==> src/rtl/rsi_pkg.sv <==
// Shared constants, FSM state type and sizing helper for the multi-channel RSI engine.
package rsi_pkg;
  localparam int RSI_W     = 7;
  localparam int DIV_ITERS = 7;
  localparam int RSI_FLAT  = 50;

  typedef enum logic [1:0] {IDLE, UPDATE, DIVIDE, OUTPUT} state_t;

  function automatic int sum_width(input int price_w, input int n);
    return price_w + $clog2(n + 1);
  endfunction
endpackage

==> src/rtl/rsi_div.sv <==
// Restoring divider, one quotient bit per cycle MSB first; the first bit is resolved on the start edge.
module rsi_div import rsi_pkg::*; #(
  parameter int DEN_W = 19,
  parameter int NUM_W = DEN_W + DIV_ITERS - 1
) (
  input  logic             clk,
  input  logic             rst,
  input  logic             start,
  input  logic [NUM_W-1:0] num,
  input  logic [DEN_W-1:0] den,
  output logic             done,
  output logic [RSI_W-1:0] quotient
);
  localparam int STEP_W = $clog2(DIV_ITERS + 1);
  localparam logic [STEP_W-1:0] STEP_LAST = STEP_W'(DIV_ITERS - 1);

  logic [NUM_W-1:0]  rem, dsr, src_rem, src_dsr, nxt_rem;
  logic [STEP_W-1:0] step;
  logic              busy, fits;

  // Quotient never exceeds 100, so the divisor starts shifted by DIV_ITERS-1.
  always_comb begin
    src_rem = start ? num : rem;
    src_dsr = start ? {den, (DIV_ITERS-1)'(0)} : dsr;
    fits    = (src_rem >= src_dsr);
    nxt_rem = fits ? src_rem - src_dsr : src_rem;
  end

  always_ff @(posedge clk) begin
    if (rst) begin
      rem      <= '0;
      dsr      <= '0;
      quotient <= '0;
      step     <= '0;
      busy     <= 1'b0;
      done     <= 1'b0;
    end else begin
      done <= 1'b0;
      if (start || busy) begin
        rem      <= nxt_rem;
        dsr      <= src_dsr >> 1;
        quotient <= {start ? {(RSI_W-1){1'b0}} : quotient[RSI_W-2:0], fits};
        step     <= start ? STEP_W'(1) : step + STEP_W'(1);
        busy     <= start ? 1'b1 : (step != STEP_LAST);
        done     <= !start && (step == STEP_LAST);
      end
    end
  end
endmodule

==> src/rtl/rsi_multi_engine.sv <==
// Multi-channel RSI engine: per-stock delta windows sharing one update path and one divider.
module rsi_multi_engine import rsi_pkg::*; #(
  parameter int NUM_STOCKS = 4,
  parameter int ID_W       = 2,
  parameter int PRICE_W    = 14,
  parameter int N          = 10,
  parameter int RSI_OB     = 70,
  parameter int RSI_OS     = 30
) (
  input  logic                    clk,
  input  logic                    rst,
  input  logic                    in_valid,
  output logic                    in_ready,
  input  logic [ID_W+PRICE_W-1:0] in_data,
  input  logic                    clr_valid,
  input  logic [ID_W-1:0]         clr_id,
  output logic                    out_valid,
  output logic [ID_W-1:0]         out_id,
  output logic                    rsi_valid,
  output logic [RSI_W-1:0]        rsi,
  output logic                    buy_signal,
  output logic                    sell_signal
);
  localparam int SUM_W = sum_width(PRICE_W, N);
  localparam int CNT_W = $clog2(N + 1);
  localparam int PTR_W = $clog2(N);
  localparam int D_W   = PRICE_W + 1;
  localparam int DEN_W = SUM_W + 1;
  localparam int NUM_W = DEN_W + DIV_ITERS - 1;
  localparam logic [CNT_W-1:0] CNT_FULL = CNT_W'(N);
  localparam logic [PTR_W-1:0] PTR_LAST = PTR_W'(N - 1);
  localparam logic [RSI_W-1:0] OB_Q     = RSI_W'(RSI_OB);
  localparam logic [RSI_W-1:0] OS_Q     = RSI_W'(RSI_OS);
  localparam logic [RSI_W-1:0] FLAT_Q   = RSI_W'(RSI_FLAT);

  logic [NUM_STOCKS-1:0]                  seen;
  logic [NUM_STOCKS-1:0][PRICE_W-1:0]     prev;
  logic [NUM_STOCKS-1:0][CNT_W-1:0]       cnt;
  logic [NUM_STOCKS-1:0][PTR_W-1:0]       wptr;
  logic [NUM_STOCKS-1:0][SUM_W-1:0]       gsum, lsum;
  logic [NUM_STOCKS-1:0][N-1:0][D_W-1:0]  ring;

  state_t             state;
  logic [ID_W-1:0]    lid;
  logic [PRICE_W-1:0] lprice;

  logic [D_W-1:0]   d, d_abs, old, old_abs;
  logic [SUM_W-1:0] g_nx, l_nx;
  logic [CNT_W-1:0] c_nx;
  logic [DEN_W-1:0] tot_nx;
  logic             full_nx, div_start, div_done;
  logic [NUM_W-1:0] div_num;
  logic [RSI_W-1:0] div_q;

  assign in_ready = (state == IDLE) && !clr_valid;

  // Deltas are kept as D_W-bit two's complement; the sign bit picks gain or loss.
  always_comb begin
    d       = D_W'(lprice) - D_W'(prev[lid]);
    d_abs   = d[D_W-1] ? -d : d;
    old     = ring[lid][wptr[lid]];
    old_abs = old[D_W-1] ? -old : old;
    g_nx    = gsum[lid];
    l_nx    = lsum[lid];
    c_nx    = cnt[lid];
    if (seen[lid]) begin
      if (cnt[lid] == CNT_FULL) begin
        if (old[D_W-1]) l_nx = l_nx - SUM_W'(old_abs);
        else            g_nx = g_nx - SUM_W'(old_abs);
      end else begin
        c_nx = cnt[lid] + CNT_W'(1);
      end
      if (d[D_W-1]) l_nx = l_nx + SUM_W'(d_abs);
      else          g_nx = g_nx + SUM_W'(d_abs);
    end
    full_nx = (c_nx == CNT_FULL);
    tot_nx  = {1'b0, g_nx} + {1'b0, l_nx};
  end

  assign div_start = (state == UPDATE) && full_nx && (tot_nx != '0);
  assign div_num   = NUM_W'(g_nx) * NUM_W'(100);

  rsi_div #(.DEN_W(DEN_W), .NUM_W(NUM_W)) u_div (
    .clk      (clk),
    .rst      (rst),
    .start    (div_start),
    .num      (div_num),
    .den      (tot_nx),
    .done     (div_done),
    .quotient (div_q)
  );

  always_ff @(posedge clk) begin
    if (rst) begin
      state       <= IDLE;
      lid         <= '0;
      lprice      <= '0;
      seen        <= '0;
      prev        <= '0;
      cnt         <= '0;
      wptr        <= '0;
      gsum        <= '0;
      lsum        <= '0;
      ring        <= '0;
      out_valid   <= 1'b0;
      out_id      <= '0;
      rsi_valid   <= 1'b0;
      rsi         <= '0;
      buy_signal  <= 1'b0;
      sell_signal <= 1'b0;
    end else begin
      case (state)
        IDLE: begin
          if (clr_valid) begin
            seen[clr_id] <= 1'b0;
            cnt[clr_id]  <= '0;
            wptr[clr_id] <= '0;
            gsum[clr_id] <= '0;
            lsum[clr_id] <= '0;
          end else if (in_valid) begin
            lid    <= in_data[ID_W+PRICE_W-1:PRICE_W];
            lprice <= in_data[PRICE_W-1:0];
            state  <= UPDATE;
          end
        end
        UPDATE: begin
          seen[lid] <= 1'b1;
          prev[lid] <= lprice;
          gsum[lid] <= g_nx;
          lsum[lid] <= l_nx;
          cnt[lid]  <= c_nx;
          if (seen[lid]) begin
            ring[lid][wptr[lid]] <= d;
            wptr[lid] <= (wptr[lid] == PTR_LAST) ? '0 : wptr[lid] + PTR_W'(1);
          end
          if (div_start) begin
            state <= DIVIDE;
          end else begin
            // Warm-up or a perfectly flat window: no division needed.
            state       <= OUTPUT;
            out_valid   <= 1'b1;
            out_id      <= lid;
            rsi_valid   <= full_nx;
            rsi         <= full_nx ? FLAT_Q : '0;
            buy_signal  <= full_nx && (FLAT_Q < OS_Q);
            sell_signal <= full_nx && (FLAT_Q > OB_Q);
          end
        end
        DIVIDE: begin
          if (div_done) begin
            state       <= OUTPUT;
            out_valid   <= 1'b1;
            out_id      <= lid;
            rsi_valid   <= 1'b1;
            rsi         <= div_q;
            buy_signal  <= (div_q < OS_Q);
            sell_signal <= (div_q > OB_Q);
          end
        end
        OUTPUT: begin
          out_valid <= 1'b0;
          state     <= IDLE;
        end
        default: state <= IDLE;
      endcase
    end
  end
endmodule
==> config.mk <==
export PLATFORM = asap7
export DESIGN_NAME = rsi_multi_engine
export DESIGN_NICKNAME = d
export VERILOG_FILES = /design/src/rtl/rsi_pkg.sv /design/src/rtl/rsi_div.sv /design/src/rtl/rsi_multi_engine.sv
export SDC_FILE = /design/constraint.sdc
export NUM_CORES = 2
export LEC_CHECK = 0
export BUFFER_PORTS_ARGS = -buffer_cell BUFx2_ASAP7_75t_R
export CORE_MARGIN = 1
export CORE_UTILIZATION = 25
export CORNER = BC
export CTS_CLUSTER_DIAMETER = 5
export DETAILED_ROUTE_END_ITERATION = 16
export GPL_TIMING_DRIVEN = 0
export HOLD_SLACK_MARGIN = 5.0
export PLACE_DENSITY = 0.47
export SYNTH_ARGS = -nofsm -noshare
export SYNTH_HDL_FRONTEND = slang
export SYNTH_SLANG_ARGS = --single-unit
==> constraint.sdc <==
# times in ps, capacitances in fF
create_clock -name clk -period 1285 [get_ports clk]
set_input_delay 192.75 -clock clk [delete_from_list [all_inputs] [get_ports clk]]
set_output_delay 192.75 -clock clk [all_outputs]
set_load 2 [all_outputs]
==> results.sh <==
export IMPL_highest_layer="M7"
export IMPL_fillers=15900
export IMPL_m2_length_microns=14700
export IMPL_die_w_microns=62.2
export IMPL_portBuffers=34
export IMPL_synth_main_ff_cell="DFFHQNx1"
export IMPL_tightest_slew_ps=169
export IMPL_synth_cell_types=58
export IMPL_gp_congestion=0.758
export IMPL_numCtsBuffers=153
export IMPL_ioPinCount=36
export IMPL_grt_pass1_wl_microns=52700
export IMPL_first_global_vias=64100
export IMPL_postPlaceCellArea_sq_um=927
export IMPL_critPathMaxFanout=19
export IMPL_cp_end_kind="register"
export IMPL_synth_async_reset_ratio_pct=0
export IMPL_fin_ws_ps=20.4
export IMPL_setup_viol=0
export IMPL_cp_common_cell="BUFx6f"
export IMPL_place_ws_ps=-169
export IMPL_fin_tns_setup_ps=0
export IMPL_finClkSkew_ps=20.5
export IMPL_track_usage_pct=12.0
export IMPL_fin_crit_ps=1265
export IMPL_fin_util_pct=28.1
export IMPL_grt_max_degree=29
export IMPL_grt_remaining_overflow=0
export IMPL_core_area_sq_um=3600
export IMPL_cts_sinks=928
export IMPL_p_leak_uw=0.743
export IMPL_area_delta_synth_final_pct=12.0
export IMPL_cts_tree="done"
export IMPL_crit_slowest_cell="DFFHQNx2"
export IMPL_syn_area_sq_um=905
export IMPL_drive_gt1_share_pct=42.8
export IMPL_status="finished clean"
export IMPL_clk_latency_ps=108
export IMPL_period_share_pct=98.4
export IMPL_wl_per_cell_microns=5.00
export IMPL_synth_area_per_cell_sq_um=0.125
export IMPL_avgViaCountPerCell=9.66
export IMPL_clock_root_buffer="BUFx16f"
export IMPL_max_slew_margin_rel_pct=47.0
export IMPL_layout_common_cells="OA211x2 (1091), NAND2x1 (1017), DFFHQNx1 (927)"
export IMPL_syn_nets=7256
export IMPL_synth_cells=7219
export IMPL_vdd_drop_max_mv=2.07
export IMPL_n_antenna_cell=0
export IMPL_finalHoldWorstSlack_ps=41.6
export IMPL_drt_antenna_violating_nets=0
export IMPL_slowest_delay_ps=53
export IMPL_hold_class="register to register"
export IMPL_wl_m4_microns=5540
export IMPL_cts_htree_levels=4
export IMPL_arrival_ps=1346
export IMPL_first_pass_iters=6
export IMPL_setup_worst_path_start_class="register"
export IMPL_drt_iter0_markers=2296
export IMPL_crit_type="register to register"
export IMPL_seq_area_frac_synth_pct=29.9
export IMPL_synth_largest_area_cell="DFFHQNx1"
export IMPL_synth_top_area_share_pct=29.9
export IMPL_dieArea_sq_um=3860
export IMPL_clkTransAtPathRegs_ps=9
export IMPL_clockBufferDepth=4
export IMPL_yosys_top_cells_area="DFFHQNx1 (30%), OA211x2 (14%), NAND2x1 (9.8%)"
export IMPL_routed_wl_microns=40900
export IMPL_ys_warn_count=1
export IMPL_layout_nets=7439
export IMPL_timing_final_hold_violations=0
export IMPL_slew_violations=0
export IMPL_cts_hold_buf=0
export IMPL_fin_area_sq_um=1010
export IMPL_grt_setup_unrepaired="false"
export IMPL_layout_commonest_cell="OA211x2"
export IMPL_fp_dieH_microns=62.2
export IMPL_rows=222
export IMPL_crit_required_ps=1367
export IMPL_fmax_mhz=791
export IMPL_dr_wl_m3_microns=18700
export IMPL_dp_hpwl_microns=31500
export IMPL_start_util_pct=25.1
export IMPL_vias=79000
export IMPL_p_per_area_nw_per_um2=5450
export IMPL_r2r_slack_ps=20
export IMPL_ys_ff_latch=928
export IMPL_cap_viol_max_count=0
export IMPL_drcViolationCount=0
stage by stage:
stage	cells	total power [uW]
after global routing	8178	5600
after floorplan	7219	2610
after global placement	7921	3020
after CTS	8181	5480
after detailed placement	7921	3030
final	8178	5520
worst max-delay path, delay by kind of cell, from the launching register on:
kind,cells,cell delay [ps]
buffers and inverters,10,243
DFF,1,53
xor gates and xnor gates,4,124
adders and majority gates,3,90
AOI/OAI and AO/OA,16,406
and+or+nand+nor,12,287
flip-flops by register name, summed over array words and instances, names as in the netlist, 2 cells and up:
signal and cells:
cnt 16, gsum 72, lid 2, lprice 14, lsum 72, out_id 2, prev 56, ring 600
rsi 7, seen 4, state 2, u_div.dsr 24, u_div.quotient 7, u_div.rem 25, u_div.step 3, wptr 16
synth_stat cells, types with 5 or more instances:
library cell,n
OR3x1,234
BUFx4f,5
NOR3x1,31
OA22x2,64
AND3x1,141
OR5x1,15
DFFHQNx1,928
AO33x2,5
INVx1,503
XNOR2x1,5
AND5x1,13
OAI21x1,120
BUFx6f,25
OR4x1,91
AO221x1,84
NAND3x1,14
XOR2x2,49
AO21x1,378
BUFx3,61
NOR2x1,258
OAI22x1,117
AO211x2,39
OA211x2,1091
AND4x1,96
AOI211x1,56
NAND2x1,1017
OA221x2,6
OR2x2,170
MAJx2,73
AOI21x1,78
FAx1,15
XNOR2x2,197
AO32x1,36
AO31x2,24
BUFx2,568
AOI22x1,19
OA21x2,142
OA31x2,35
AOI221x1,16
AO22x1,31
AND2x2,332
per-layer routing:
| metal | GRT usage [%] | vias up |
|---|---|---|
| M1 | - | 26100 |
| M2 | 26.4 | 45200 |
| M3 | 23.4 | 6671 |
| M4 | 5.81 | 954 |
| M5 | 3.14 | 98 |
| M6 | 0.198 | 12 |
| M7 | 0.205 | - |
power by group:
part / internal, uW / switching (uW) / total (uW) / leakage (uW)
registers: 1110 / 7.36 / 1120 / 0.153
logic: 712 / 1220 / 1930 / 0.506
clock network: 1810 / 662 / 2470 / 0.0834
total: 3630 / 1890 / 5520 / 0.743
cells by family (layout without fill, tap and decap cells):
group           count (synthesis)  count (layout)  synth area share, %
buf+inv                      1166            1457                 8.12
simple gates                 2427            2427                 24.3
flops                         928             928                 29.9
compound gates               2357            2357                 31.8
fa+ha+maj                      88              88                 1.40
xor+xnor                      253             253                 4.50
layout make-up:
class	instances	area (sq um)	area share (%)
well taps	668	19.5	1.92
clock buffers	212	76.9	7.59
inverters	506	22.3	2.20
clock inverters	51	8.84	0.872
flip-flops and latches	928	271	26.7
repair buffers	44	3.41	0.337
multi-input cells	5125	561	55.4
plain buffers	644	50.8	5.01
path summary, 6_finish.rpt:
check / startpoint / to / depth (start not counted)
setup / recovery: lid[0] / u_div.rem[0] / 45
hold / removal: seen[1] / seen[1] / 1
setup reg to reg: lid[0] / u_div.rem[0] / 45
hold reg to reg: seen[1] / seen[1] / 1
what timing repair did:
action,in CTS,in global routing
gates resized for setup,21,23
endpoints found under the setup margin,75,29
pin swaps,3,7
setup buffers,6,4
hold endpoints to repair,0,0
No activity file was read; power rests on OpenSTA's default activity.
